## src/rtl/hog_regs_pkg.sv

```systemverilog
// rtl/hog_regs_pkg.sv - register map constants and helpers for the HOG AXI-Lite register file
package hog_regs_pkg;

    localparam logic [2:0] CTRL_IDX   = 3'd0;
    localparam logic [2:0] STATUS_IDX = 3'd1;
    localparam logic [2:0] WIDTH_IDX  = 3'd2;
    localparam logic [2:0] HEIGHT_IDX = 3'd3;
    localparam logic [2:0] SRC_IDX    = 3'd4;
    localparam logic [2:0] DST_IDX    = 3'd5;
    localparam logic [2:0] IRQ_IDX    = 3'd6;
    localparam logic [2:0] ID_IDX     = 3'd7;

    localparam int STATUS_READY_BIT = 0;
    localparam int STATUS_DONE_BIT  = 1;

    localparam logic [1:0]  RESP_OKAY      = 2'b00;
    localparam logic [31:0] HOG_ID_DEFAULT = 32'h484F_4701;

    typedef enum logic {
        R_IDLE,
        R_VALID
    } rd_state_e;

    function automatic logic [7:0] merge_byte(input logic [7:0] old_val,
                                              input logic [7:0] new_val,
                                              input logic       en);
        return en ? new_val : old_val;
    endfunction

    function automatic logic [31:0] apply_wstrb(input logic [31:0] old_val,
                                                input logic [31:0] new_val,
                                                input logic [3:0]  strb);
        logic [31:0] res;
        for (int b = 0; b < 4; b++) begin
            res[b*8 +: 8] = merge_byte(old_val[b*8 +: 8], new_val[b*8 +: 8], strb[b]);
        end
        return res;
    endfunction

endpackage

```

## src/rtl/hog_axil_wr_ctrl.sv

```systemverilog
// rtl/hog_axil_wr_ctrl.sv - AXI-Lite AW/W capture and B response, emits a single-cycle write strobe
module hog_axil_wr_ctrl #(
    parameter int ADDR_WIDTH = 5,
    parameter int DATA_WIDTH = 32
) (
    input  logic                    clk,
    input  logic                    rst,
    input  logic [ADDR_WIDTH-1:0]   s_axi_awaddr,
    input  logic                    s_axi_awvalid,
    output logic                    s_axi_awready,
    input  logic [DATA_WIDTH-1:0]   s_axi_wdata,
    input  logic [DATA_WIDTH/8-1:0] s_axi_wstrb,
    input  logic                    s_axi_wvalid,
    output logic                    s_axi_wready,
    output logic                    s_axi_bvalid,
    input  logic                    s_axi_bready,
    output logic                    wr_en_o,
    output logic [ADDR_WIDTH-1:0]   wr_addr_o,
    output logic [DATA_WIDTH-1:0]   wr_data_o,
    output logic [DATA_WIDTH/8-1:0] wr_strb_o
);

    logic                    aw_valid_q, aw_valid_d;
    logic [ADDR_WIDTH-1:0]   aw_addr_q, aw_addr_d;
    logic                    w_valid_q, w_valid_d;
    logic [DATA_WIDTH-1:0]   w_data_q, w_data_d;
    logic [DATA_WIDTH/8-1:0] w_strb_q, w_strb_d;
    logic                    bvalid_q, bvalid_d;

    assign s_axi_awready = !aw_valid_q && !bvalid_q;
    assign s_axi_wready  = !w_valid_q && !bvalid_q;
    assign s_axi_bvalid  = bvalid_q;

    // Latches stay full while the response is pending, so bvalid_q gates repeat strobes.
    assign wr_en_o   = aw_valid_q && w_valid_q && !bvalid_q;
    assign wr_addr_o = aw_addr_q;
    assign wr_data_o = w_data_q;
    assign wr_strb_o = w_strb_q;

    always_comb begin
        aw_valid_d = aw_valid_q;
        aw_addr_d  = aw_addr_q;
        w_valid_d  = w_valid_q;
        w_data_d   = w_data_q;
        w_strb_d   = w_strb_q;
        bvalid_d   = bvalid_q;
        if (s_axi_awvalid && s_axi_awready) begin
            aw_valid_d = 1'b1;
            aw_addr_d  = s_axi_awaddr;
        end
        if (s_axi_wvalid && s_axi_wready) begin
            w_valid_d = 1'b1;
            w_data_d  = s_axi_wdata;
            w_strb_d  = s_axi_wstrb;
        end
        if (wr_en_o) begin
            bvalid_d = 1'b1;
        end
        if (bvalid_q && s_axi_bready) begin
            bvalid_d   = 1'b0;
            aw_valid_d = 1'b0;
            w_valid_d  = 1'b0;
        end
    end

    always_ff @(posedge clk) begin
        if (rst) begin
            aw_valid_q <= 1'b0;
            aw_addr_q  <= '0;
            w_valid_q  <= 1'b0;
            w_data_q   <= '0;
            w_strb_q   <= '0;
            bvalid_q   <= 1'b0;
        end else begin
            aw_valid_q <= aw_valid_d;
            aw_addr_q  <= aw_addr_d;
            w_valid_q  <= w_valid_d;
            w_data_q   <= w_data_d;
            w_strb_q   <= w_strb_d;
            bvalid_q   <= bvalid_d;
        end
    end

endmodule

```

## src/rtl/hog_axil_regs.sv

```systemverilog
// rtl/hog_axil_regs.sv - HOG accelerator AXI-Lite register file; HOG_AXIL_IRQ_EN adds irq_o and IRQ_ENABLE
module hog_axil_regs
    import hog_regs_pkg::*;
#(
    parameter int          C_S_AXI_GP_DATA_WIDTH = 32,
    parameter int          C_S_AXI_GP_ADDR_WIDTH = 5,
    parameter logic [31:0] HOG_ID_VALUE          = HOG_ID_DEFAULT
) (
    input  logic                               clk,
    input  logic                               rst,
    input  logic [C_S_AXI_GP_ADDR_WIDTH-1:0]   s_axi_awaddr,
    input  logic [2:0]                         s_axi_awprot,
    input  logic                               s_axi_awvalid,
    output logic                               s_axi_awready,
    input  logic [C_S_AXI_GP_DATA_WIDTH-1:0]   s_axi_wdata,
    input  logic [C_S_AXI_GP_DATA_WIDTH/8-1:0] s_axi_wstrb,
    input  logic                               s_axi_wvalid,
    output logic                               s_axi_wready,
    output logic [1:0]                         s_axi_bresp,
    output logic                               s_axi_bvalid,
    input  logic                               s_axi_bready,
    input  logic [C_S_AXI_GP_ADDR_WIDTH-1:0]   s_axi_araddr,
    input  logic [2:0]                         s_axi_arprot,
    input  logic                               s_axi_arvalid,
    output logic                               s_axi_arready,
    output logic [C_S_AXI_GP_DATA_WIDTH-1:0]   s_axi_rdata,
    output logic [1:0]                         s_axi_rresp,
    output logic                               s_axi_rvalid,
    input  logic                               s_axi_rready,
`ifdef HOG_AXIL_IRQ_EN
    output logic                               irq_o,
`endif
    output logic                               start_o,
    output logic [15:0]                        width_o,
    output logic [15:0]                        height_o,
    output logic [31:0]                        src_addr_o,
    output logic [31:0]                        dst_addr_o,
    input  logic                               ready_i,
    input  logic                               done_i
);

    logic                               wr_en;
    logic [C_S_AXI_GP_ADDR_WIDTH-1:0]   wr_addr;
    logic [C_S_AXI_GP_DATA_WIDTH-1:0]   wr_data;
    logic [C_S_AXI_GP_DATA_WIDTH/8-1:0] wr_strb;
    logic [2:0]                         wr_idx;
    logic [2:0]                         rd_idx;

    hog_axil_wr_ctrl #(
        .ADDR_WIDTH(C_S_AXI_GP_ADDR_WIDTH),
        .DATA_WIDTH(C_S_AXI_GP_DATA_WIDTH)
    ) u_wr_ctrl (
        .clk          (clk),
        .rst          (rst),
        .s_axi_awaddr (s_axi_awaddr),
        .s_axi_awvalid(s_axi_awvalid),
        .s_axi_awready(s_axi_awready),
        .s_axi_wdata  (s_axi_wdata),
        .s_axi_wstrb  (s_axi_wstrb),
        .s_axi_wvalid (s_axi_wvalid),
        .s_axi_wready (s_axi_wready),
        .s_axi_bvalid (s_axi_bvalid),
        .s_axi_bready (s_axi_bready),
        .wr_en_o      (wr_en),
        .wr_addr_o    (wr_addr),
        .wr_data_o    (wr_data),
        .wr_strb_o    (wr_strb)
    );

    assign wr_idx      = wr_addr[4:2];
    assign rd_idx      = s_axi_araddr[4:2];
    assign s_axi_bresp = RESP_OKAY;
    assign s_axi_rresp = RESP_OKAY;

    logic unused_bits;
    assign unused_bits = ^{s_axi_awprot, s_axi_arprot, s_axi_araddr[1:0], wr_addr[1:0]};

    logic        start_q, start_d;
    logic        done_q, done_d;
    logic [15:0] width_q, width_d;
    logic [15:0] height_q, height_d;
    logic [31:0] src_q, src_d;
    logic [31:0] dst_q, dst_d;
`ifdef HOG_AXIL_IRQ_EN
    logic        irq_en_q, irq_en_d;
    logic        irq_q, irq_d;
`endif

    always_comb begin
        start_d  = 1'b0;
        done_d   = done_q;
        width_d  = width_q;
        height_d = height_q;
        src_d    = src_q;
        dst_d    = dst_q;
`ifdef HOG_AXIL_IRQ_EN
        irq_en_d = irq_en_q;
        irq_d    = done_q && irq_en_q;
`endif
        if (wr_en) begin
            case (wr_idx)
                CTRL_IDX:   start_d = wr_strb[0] && wr_data[0] && ready_i;
                STATUS_IDX: if (wr_strb[0] && wr_data[STATUS_DONE_BIT]) done_d = 1'b0;
                WIDTH_IDX:  width_d = {merge_byte(width_q[15:8], wr_data[15:8], wr_strb[1]),
                                       merge_byte(width_q[7:0], wr_data[7:0], wr_strb[0])};
                HEIGHT_IDX: height_d = {merge_byte(height_q[15:8], wr_data[15:8], wr_strb[1]),
                                        merge_byte(height_q[7:0], wr_data[7:0], wr_strb[0])};
                SRC_IDX:    src_d = apply_wstrb(src_q, wr_data, wr_strb);
                DST_IDX:    dst_d = apply_wstrb(dst_q, wr_data, wr_strb);
`ifdef HOG_AXIL_IRQ_EN
                IRQ_IDX:    if (wr_strb[0]) irq_en_d = wr_data[0];
`endif
                default: ;
            endcase
        end
        // A completion pulse outranks a simultaneous software clear.
        if (done_i) begin
            done_d = 1'b1;
        end
    end

    always_ff @(posedge clk) begin
        if (rst) begin
            start_q  <= 1'b0;
            done_q   <= 1'b0;
            width_q  <= '0;
            height_q <= '0;
            src_q    <= '0;
            dst_q    <= '0;
`ifdef HOG_AXIL_IRQ_EN
            irq_en_q <= 1'b0;
            irq_q    <= 1'b0;
`endif
        end else begin
            start_q  <= start_d;
            done_q   <= done_d;
            width_q  <= width_d;
            height_q <= height_d;
            src_q    <= src_d;
            dst_q    <= dst_d;
`ifdef HOG_AXIL_IRQ_EN
            irq_en_q <= irq_en_d;
            irq_q    <= irq_d;
`endif
        end
    end

    assign start_o    = start_q;
    assign width_o    = width_q;
    assign height_o   = height_q;
    assign src_addr_o = src_q;
    assign dst_addr_o = dst_q;
`ifdef HOG_AXIL_IRQ_EN
    assign irq_o      = irq_q;
`endif

    logic [31:0] rd_mux;
    always_comb begin
        rd_mux = '0;
        case (rd_idx)
            STATUS_IDX: begin
                rd_mux[STATUS_READY_BIT] = ready_i;
                rd_mux[STATUS_DONE_BIT]  = done_q;
            end
            WIDTH_IDX:  rd_mux = {16'h0, width_q};
            HEIGHT_IDX: rd_mux = {16'h0, height_q};
            SRC_IDX:    rd_mux = src_q;
            DST_IDX:    rd_mux = dst_q;
`ifdef HOG_AXIL_IRQ_EN
            IRQ_IDX:    rd_mux = {31'h0, irq_en_q};
`endif
            ID_IDX:     rd_mux = HOG_ID_VALUE;
            default:    rd_mux = '0;
        endcase
    end

    rd_state_e   rd_state_q;
    logic        rvalid_q;
    logic [31:0] rdata_q;

    // rdata is captured from the pre-edge register values, so a concurrent write is not visible.
    always_ff @(posedge clk) begin
        if (rst) begin
            rd_state_q <= R_IDLE;
            rvalid_q   <= 1'b0;
            rdata_q    <= '0;
        end else begin
            case (rd_state_q)
                R_IDLE: if (s_axi_arvalid) begin
                    rdata_q    <= rd_mux;
                    rvalid_q   <= 1'b1;
                    rd_state_q <= R_VALID;
                end
                R_VALID: if (s_axi_rready) begin
                    rvalid_q   <= 1'b0;
                    rd_state_q <= R_IDLE;
                end
                default: rd_state_q <= R_IDLE;
            endcase
        end
    end

    assign s_axi_arready = (rd_state_q == R_IDLE);
    assign s_axi_rvalid  = rvalid_q;
    assign s_axi_rdata   = rdata_q;

endmodule

```

## config.mk

```make
export PLATFORM = ihp-sg13g2
export DESIGN_NAME = hog_axil_regs
export DESIGN_NICKNAME = d
export VERILOG_FILES = /design/src/rtl/hog_regs_pkg.sv /design/src/rtl/hog_axil_wr_ctrl.sv /design/src/rtl/hog_axil_regs.sv
export SDC_FILE = /design/constraint.sdc
export NUM_CORES = 1
export LEC_CHECK = 0
export ABC_AREA = 1
export BUFFER_PORTS_ARGS = -buffer_cell sg13g2_buf_2
export CORE_MARGIN = 20
export CORE_UTILIZATION = 55
export CTS_CLUSTER_DIAMETER = 40
export DETAILED_ROUTE_END_ITERATION = 8
export PLACE_DENSITY = 0.88
export SYNTH_ARGS = -nofsm -noshare
export SYNTH_HDL_FRONTEND = slang
export SYNTH_SLANG_ARGS = --single-unit
```

## constraint.sdc

```tcl
create_clock -name clk -period 1.1 [get_ports clk]
set_input_delay 0.22 -clock clk [delete_from_list [all_inputs] [get_ports clk]]
set_output_delay 0.22 -clock clk [all_outputs]
set_load 0.03 [all_outputs]
```

==> impl_metrics.yaml, run 1 <==
outcome:
  status: "complete, but fails checks"
  violations: "fanout limit, setup timing"
die:
  fp.dieH_um: 210
  die_x_um: 210
  start_util_pct: 56.4
  ios: 199
  core-area_mm2: 0.0282
  dieArea_mm2: 0.0441
  core.rowCount: 44
  tap_cells: 0
clock_tree:
  clock_latency_ns: 0.38
  cts_tree: "done"
  path_clk_slew_ns: 0.03
  htreeDepth: 5
  cts-root-buf: "buf_8"
  cts_made_buffers: 49
  clk_path_buf_depth: 3
  clkSinkCount: 174
setup_path:
  critPathTopFamily: "simple AND/OR/NAND/NOR gates"
  crit_path_top_delay_cell: "and2_2"
  crit_path_max_fanout: 8
  critPathCaptureType: "register"
  cpPeakStageDelay_ns: 0.25
  path_class: "register to register"
  reg2reg_depth: 8
  worstPathCellList: "inv_4, nand3_1, buf_2, buf_8, nor2_2, and2_2, nor2_1, nor2_2"
  cp.arrival_ns: 1.47
  crit_top_cell: "nor2_2"
  worstSetupStartpointType: "register"
  critPathBufInv: 3
  worst-path-stages: 8
  worstPathRequired_ns: 1.35
place:
  place_congestion: 0.574
  post-place-ws_ns: -0.0687
  hpwlAfterDp_mm: 29.9
  portBuffers: 184
  post-place-cells: 1449
finish:
  layout.cells.non_filler: 1521
  nets: 1570
  fill_cells: 1118
  postLayoutCoreUtil_pct: 76.7
  syn_to_final_growth_pct: 36.1
  final_layout_size_suffix_gt1_share_pct: 30.2
  diodes: 0
grt:
  track_usage_pct: 11.9
  gr-usage-metal3_pct: 19.1
  grt_max_degree: 17
  use_metal2_pct: 29.5
  top_usage_layer: "Metal2"
  grt_pass1_wl_mm: 59.4
  grt_pass1_vias: 8216
  antenna_found_initial: 0
  metal4_usage_pct: 0.110
  grt-ovfl-total: 0
power_and_ir_drop:
  leakage_nw: 594
  irDropWorstVdd_mv: 18.3
  pwr_density_cell_mw_per_mm2: 771
synth:
  synth_area_mm2: 0.0159
  ys_seq_elements: 174
  yosysUniqueCellTypes: 24
  ys_warn_count: 1
  yosysSeqAreaShare_pct: 53.7
  syn_avg_cell_area_um2: 15.6
  syn_inst: 1020
timing:
  rsz0062_at_grt: "yes"
  finalCritPeriodShare_pct: 110
  hold_violations: 0
  fin_skew_ns: 0.0130
  max_slew_margin_pct: 90.5
  fmax_ghz: 0.824
  setup_viol: 65
  layout_min_cycle_time_ns: 1.21
  finalWorstSetupSlack_ns: -0.113
  maxSlewViolCount: 0
  tightest_slew_ns: 0.239
  drv_fanout: 1
drt:
  drcViolationCount: 0
  wl_mm: 41.9
  drtIter0Drc: 590
  drt-wirelength-per-cell_um: 27.6
  drt_pass1_iterations: 5
  ant_nets: 0
  via_count: 8559
  viasPerCell: 5.63
job:
  max-cap-violations: 0
min_path:
  whs_path_depth: 3
  hold_class: "input port to register"
## worst paths after layout
path,from,to,slack [ns]
worst min register to register,s_axi_rvalid,s_axi_rvalid,0.29
worst max-delay path,u_wr_ctrl.s_axi_bvalid,dst_addr_o[27],-0.11
worst max register to register,u_wr_ctrl.s_axi_bvalid,dst_addr_o[27],-0.11
worst min-delay path,s_axi_arvalid,rd_state_q,0.04
## placed cells by master (no fill, tap or decap)
| cell type | n |
|---|---|
| a21o_1 | 2 |
| a22oi_1 | 9 |
| and2_2 | 7 |
| buf_8 | 65 |
| nor3_2 | 2 |
| nor2_1 | 99 |
| nor2b_1 | 12 |
| nor2_2 | 124 |
| o21ai_1 | 73 |
| nand3_1 | 125 |
| buf_4 | 11 |
| tiehi | 174 |
| nand2_1 | 146 |
| and2_1 | 6 |
| buf_16 | 20 |
| dfrbpq_2 | 1 |
| inv_4 | 2 |
| inv_2 | 2 |
| nand2_2 | 12 |
| inv_1 | 65 |
| buf_2 | 213 |
| tielo | 4 |
| nand4_1 | 1 |
| dfrbpq_1 | 173 |
| a21oi_1 | 78 |
| nor3_1 | 11 |
| buf_1 | 84 |
## per-stage QoR
stage | power (W) | hold WS (ns) | TNS, ns | instance area, µm²
finish | 0.0167 | 0.0401 | -2.21 | 21600
global route | 0.0171 | 0.0225 | -9.97 | 21600
CTS | 0.0166 | 0.0267 | -0.189 | 20900
detailed placement | 0.0101 | 0.280 | -1.75 | 19300
global placement | 0.0101 | 0.275 | -0.183 | 19300
floorplan | 0.00967 | 0.265 | 0 | 17200
## sequential cells by signal, summed over array words and instances, names as in the netlist, 3 cells and up
signal	flops
u_wr_ctrl.wr_addr_o	3
u_wr_ctrl.wr_strb_o	4
u_wr_ctrl.wr_data_o	32
height_o	16
s_axi_rdata	32
width_o	16
src_addr_o	32
dst_addr_o	32
## worst min-delay path, cell delays in order
cell,delay (ns)
buf_2,0.06
inv_1,0.05
a21oi_1,0.06
## what timing repair did
item / 4_1_cts / 5_1_grt
hold endpoints to repair: 0 / 0
hold buffers: 0 / 0
setup buffers: 0 / 9
resized for setup: 21 / 127
pin swaps: 2 / 66
setup endpoints to repair: 67 / 108
## metal layers
metal   routed length, µm  up-vias
Metal1                  -     4256
Metal2              20500     3874
Metal3              18500      423
Metal4               2880        6
Metal5                 45        -
## final cells by class
cell class	instances	area [µm²]	area share, %
inverter	55	314	1.45
sequential	174	8530	39.4
clock inverter	14	76.2	0.352
clock buffer	49	1500	6.96
tie	178	1290	5.98
multi-input combinational	707	6270	29.0
timing repair buffer	344	3640	16.8
## cells in the mapped netlist
cell type,number,area share (%)
inv_4,2,0.14
nor3_1,11,0.63
tielo,1,0.046
a21o_1,2,0.16
nor2_2,36,2.5
nand4_1,1,0.069
o21ai_1,73,4.2
nand3_1,125,7.1
dfrbpq_1,174,54
nand2_2,2,0.14
buf_1,25,1.1
and2_1,13,0.74
a22oi_1,9,0.61
inv_1,51,1.7
nor2b_1,12,0.69
nor2_1,187,8.5
buf_8,29,4.3
nor3_2,2,0.21
buf_4,2,0.18
inv_2,2,0.091
buf_2,26,1.5
tiehi,1,0.046
nand2_1,156,7.1
a21oi_1,78,4.5
## cells by family after synthesis
family | synth area share [%]
flip-flops | 53.7
buffers and inverters | 9.09
AND/OR/NAND/NOR | 27.7
AO/OA/AOI/OAI | 9.40
other | 0.0914
## power breakdown
group | total [W] | internal (W) | switching [W]
Combinational | 0.00125 | 0.000439 | 0.000809
Sequential | 0.00893 | 0.00886 | 0.0000658
Clock | 0.00650 | 0.00435 | 0.00214
Total | 0.0167 | 0.0137 | 0.00301
No activity file was read; power rests on OpenSTA's default activity.
==> inputs of run 2 (changes only) <==
- BUFFER_PORTS_ARGS: -buffer_cell sg13g2_buf_2 -> -buffer_cell sg13g2_buf_1
==> run 2 against run 1 <==
The flow finishes with violations (fanout limit). Core utilization shrank 2.9 points. Flip-flop and latch count did not move. Sequential power hardly changed. Final area shrank 3.8%. Power is 0.94% lower. Clock skew shrank 0.0047 ns. Largest power group unchanged.
==> impl_metrics.yaml, run 2 (same netlist as run 1, synthesis figures left out) <==
setup_path:
  worstPathCellList: "buf_2, nor2_2, buf_8"
  cp.arrival_ns: 0.85
  path_class: "register to output pin"
  crit_path_max_fanout: 4
  critPathBufInv: 2
  critPathCaptureType: "output pin"
  worstPathRequired_ns: 0.88
  critPathTopFamily: "buffers and inverters"
  worstSetupStartpointType: "register"
  crit_path_top_delay_cell: "dfrbpq_2"
  cpPeakStageDelay_ns: 0.19
clock_tree:
  holdBufCountCts: 0
  cts_made_buffers: 49
  cts_tree: "done"
  htreeDepth: 5
  path_clk_slew_ns: 0.03
  cts-root-buf: "buf_8"
  clkSinkCount: 174
  clk_path_buf_depth: 3
  clock_latency_ns: 0.37
finish:
  layout.cells.non_filler: 1506
  fill_cells: 1256
  final_cell_mix: "buf_1, tiehi, dfrbpq_1, nor2_1, nand2_1"
  final_common_cell: "buf_1"
  diodes: 0
  multi_input_area_mm2: 0.00598
  seq_area_mm2: 0.00853
  syn_to_final_growth_pct: 30.9
  final_layout_size_suffix_gt1_share_pct: 13.4
  nets: 1555
timing:
  tightest_slew_ns: 0.217
  tns_ns: 0
  rsz0062_at_grt: "yes"
  hold_violations: 0
  setup_viol: 0
  maxSlewViolCount: 0
  fmax_ghz: 0.936
  finalCritPeriodShare_pct: 97.1
  fin_skew_ns: 0.00829
  max_slew_margin_pct: 91.3
  drv_fanout: 1
  layout_min_cycle_time_ns: 1.07
place:
  place_congestion: 0.571
  portBuffers: 184
  hpwlAfterDp_mm: 30.4
  post-place-cells: 1438
power_and_ir_drop:
  power_w: 0.0165
  irDropWorstVdd_mv: 14.7
  leakage_nw: 605
  pwr_density_cell_mw_per_mm2: 794
grt:
  grt_pass1_wl_mm: 58.0
  grt-ovfl-total: 0
  antenna_found_initial: 0
  grt_pass1_vias: 8128
  track_usage_pct: 11.5
  grt_max_degree: 17
die:
  ios: 199
  start_util_pct: 56.4
  die_x_um: 210
  fp.dieH_um: 210
  core-area_mm2: 0.0282
  tap_cells: 0
  core.rowCount: 44
  dieArea_mm2: 0.0441
outcome:
  violations: "fanout limit"
  status: "complete, but fails checks"
drt:
  drt_pass1_iterations: 4
  drcViolationCount: 0
  viasPerCell: 5.36
  via_count: 8068
  drtIter0Drc: 482
  drt-wirelength-per-cell_um: 25.6
  ant_nets: 0
  wl_mm: 38.6
min_path:
  hold_class: "input port to register"
job:
  max-cap-violations: 0
## run 2: cell count changes in the layout (fill, tap and decap cells not counted), sizes merged
cell / before / now
buf: 393 / 378
## run 2: through the flow
stage	worst slack, ns	utilization, %	hold slack [ns]	area (µm²)
finish	0.0314	73.8	0.0361	20800
global route	-0.0385	73.8	0.0289	20800
CTS	-0.0113	73.0	0.0228	20600
detailed placement	-0.0949	67.3	0.286	19000
global placement	-0.00315	67.3	0.270	19000
floorplan	0.0241	-	0.265	17200
## run 2: layout make-up
cell class                      instances  area share (%)
Tie cell                              178            6.21
Inverter                               55            1.52
Clock inverter                         14           0.367
Timing Repair Buffer                  329            14.9
Multi-Input combinational cell        707            28.7
Sequential cell                       174            41.0
Clock buffer                           49            7.24
## run 2: timing repair
| action | in CTS | in global routing |
|---|---|---|
| setup buffers | 0 | 5 |
| endpoints found under the hold margin | 0 | 0 |
| setup endpoints to repair | 25 | 82 |
| gates resized for setup | 10 | 39 |
| pin swaps | 0 | 11 |
| cloned | 0 | 0 |
## run 2: routing by layer
metal	GRT usage, %	wire (µm)	up-vias
Metal1	-	-	4228
Metal2	28.3	19800	3617
Metal3	18.5	17300	221
Metal4	0.401	1520	2
Metal5	0	17	-
## run 2: worst paths after layout
path,from,end,slack (ns),cells past startpoint
max,u_wr_ctrl.s_axi_bvalid,s_axi_wready,0.03,3
min,done_i,done_q,0.04,3
min reg2reg,s_axi_rvalid,s_axi_rvalid,0.29,2
max reg2reg,u_wr_ctrl.s_axi_bvalid,dst_addr_o[30],0.03,9
## run 2: worst reg2reg max path, stage delays in order, from the launching register on
cell and delay, ns:
dfrbpq_2 0.19, inv_4 0.03, nand3_1 0.07, buf_4 0.11, buf_2 0.08, nor2_2 0.07, buf_8 0.09, and2_2 0.18
nor2_2 0.07, nor2_2 0.06
## run 2: power breakdown
part | internal [W] | switching, W | total (W)
registers | 0.00886 | 0.0000643 | 0.00893
logic | 0.000371 | 0.000779 | 0.00115
clock network | 0.00435 | 0.00208 | 0.00644
==> inputs of run 3 (changes only) <==
- SYNTH_HIERARCHICAL: default -> 1
==> run 3 against run 2 <==
The flow finishes with violations (fanout limit, setup timing). Final area grew 0.48%. Highest routed layer unchanged. First-iteration DRC count increased by 65%. Synthesized area shrank 1.3%. Die area fell by 1.0%. Critical path type is now register to register. Clock skew grew 0.0016 ns. Clock power rose by 2%. Critical endpoint is now dst_addr_o[26].
==> impl_metrics.yaml, run 3 <==
outcome:
  status: "complete, but fails checks"
  violations: "fanout limit, setup timing"
grt:
  grt-ovfl-total: 0
  track_usage_pct: 11.9
  use_metal2_pct: 30.3
  grt_max_degree: 17
  top_usage_layer: "Metal2"
  gr-usage-metal3_pct: 18.2
  antenna_found_initial: 0
  metal4_usage_pct: 0.836
  grt_pass1_vias: 8362
  grt_pass1_wl_mm: 60.3
setup_path:
  cpPeakStageDelay_ns: 0.19
  worstPathRequired_ns: 1.32
  path_class: "register to register"
  worstSetupStartpointType: "register"
  worstPathCellList: "inv_2, nor3_2, buf_2, nand2_1, inv_2, nand2_2, buf_4, inv_4, nor2_1, nor3_2"
  critPathCaptureType: "register"
  cp.arrival_ns: 1.35
  crit_path_top_delay_cell: "dfrbpq_2"
  crit_path_max_fanout: 8
power_and_ir_drop:
  irDropWorstVdd_mv: 13.1
  p_comb_share_pct: 6.9
  p_seq_share_pct: 53.9
  pwr_density_cell_mw_per_mm2: 800
  switchingPower_w: 0.00304
  power_w: 0.0167
  internal_power_w: 0.0137
  pwr-share-clk_pct: 39.2
  p_sw_share_pct: 18.2
  leakage_nw: 571
place:
  hpwlAfterDp_mm: 29.4
  portBuffers: 184
  place_congestion: 0.556
job:
  max-cap-violations: 0
drt:
  drcViolationCount: 0
  via_count: 8783
  drt_pass1_iterations: 5
  viasPerCell: 5.89
  wl_mm: 43.1
  drt-wirelength-per-cell_um: 28.9
  ant_nets: 0
  drtIter0Drc: 795
synth:
  ys_warn_count: 4
  syn_inst: 987
  synth_area_mm2: 0.0157
  syn_avg_cell_area_um2: 15.9
clock_tree:
  cts-root-buf: "buf_8"
  path_clk_slew_ns: 0.03
  clk_path_buf_depth: 3
  cts_made_buffers: 49
  htreeDepth: 5
  cts_tree: "done"
  clkSinkCount: 174
  clock_latency_ns: 0.37
finish:
  final_layout_size_suffix_gt1_share_pct: 14.5
  final_cell_mix: "buf_1, tiehi, dfrbpq_1, nor2_1, inv_1"
  nets: 1540
  syn_to_final_growth_pct: 33.2
  diodes: 0
  final_common_cell: "buf_1"
die:
  dieArea_mm2: 0.0436
  fp.dieH_um: 209
  start_util_pct: 57.3
  ios: 199
  core-area_mm2: 0.0274
  tap_cells: 0
  core.rowCount: 43
  die_x_um: 209
timing:
  fmax_ghz: 0.883
  max_slew_margin_pct: 90.9
  drv_fanout: 1
  maxSlewViolCount: 0
  finalWorstSetupSlack_ns: -0.0323
  setup_viol: 1
  fin_skew_ns: 0.00992
  whs_ns: 0.0440
  layout_min_cycle_time_ns: 1.13
  hold_violations: 0
  rsz0062_at_grt: "yes"
  finalCritPeriodShare_pct: 103
  tightest_slew_ns: 0.229
min_path:
  hold_class: "input port to register"
[run 3: what timing repair did]
action | in CTS | in global routing
endpoints found under the setup margin | 48 | 105
pin swaps | 4 | 11
hold buffers | 0 | 0
setup buffers | 4 | 12
endpoints found under the hold margin | 0 | 0
gates resized for setup | 16 | 41
[run 3: worst paths after layout]
check	from	to	slack (ns)	depth (start not counted)
worst max-delay path	u_wr_ctrl/w_valid_q	dst_addr_o[26]	-0.03	10
worst min register to register	s_axi_rvalid	s_axi_rvalid	0.30	2
worst max register to register	u_wr_ctrl/w_valid_q	dst_addr_o[26]	-0.03	10
worst min-delay path	done_i	done_q	0.04	3
[run 3: through the flow]
stage               setup slack [ns]  TNS (ns)  instance area [µm²]  cells  util, %
floorplan                     0.0199         0                17000   1162        -
global placement             0.00175         0                18900   1413     69.0
detailed placement           -0.0293    -0.187                18900   1413     69.0
CTS                         -0.00702  -0.00702                20600   1479     75.1
global route                  -0.105    -0.667                20900   1491     76.3
finish                       -0.0323   -0.0323                20900   1491     76.3
[run 3: power groups by stage]
stage | Clock [W] | Combinational, W | Sequential [W]
final | 0.00654 | 0.00115 | 0.00901
after global placement | 0 | 0.00102 | 0.00906
after CTS | 0.00648 | 0.00109 | 0.00900
after global routing | 0.00681 | 0.00125 | 0.00902
after detailed placement | 0 | 0.00105 | 0.00907
after floorplan | 0 | 0.000657 | 0.00910
[run 3: layout make-up]
cell class	instances	area [µm²]
repair buffers	323	2970
tie cells	178	1290
clock buffers	49	1500
fillers	1058	6500
inverters	116	709
clock inverters	14	76.2
multi-input cells	637	5810
flip-flops and latches	174	8530
[run 3: critical path, delay by kind of cell, from the launching register on]
family / cells / cell delay [ns]
AND/OR/NAND/NOR: 5 / 0.43
flip-flops: 1 / 0.19
buffers and inverters: 5 / 0.36
[run 3: layer usage]
layer,up-vias,wire [µm]
Metal2,4107,21400
Metal5,-,45
Metal4,6,3800
Metal1,4149,-
Metal3,521,17800
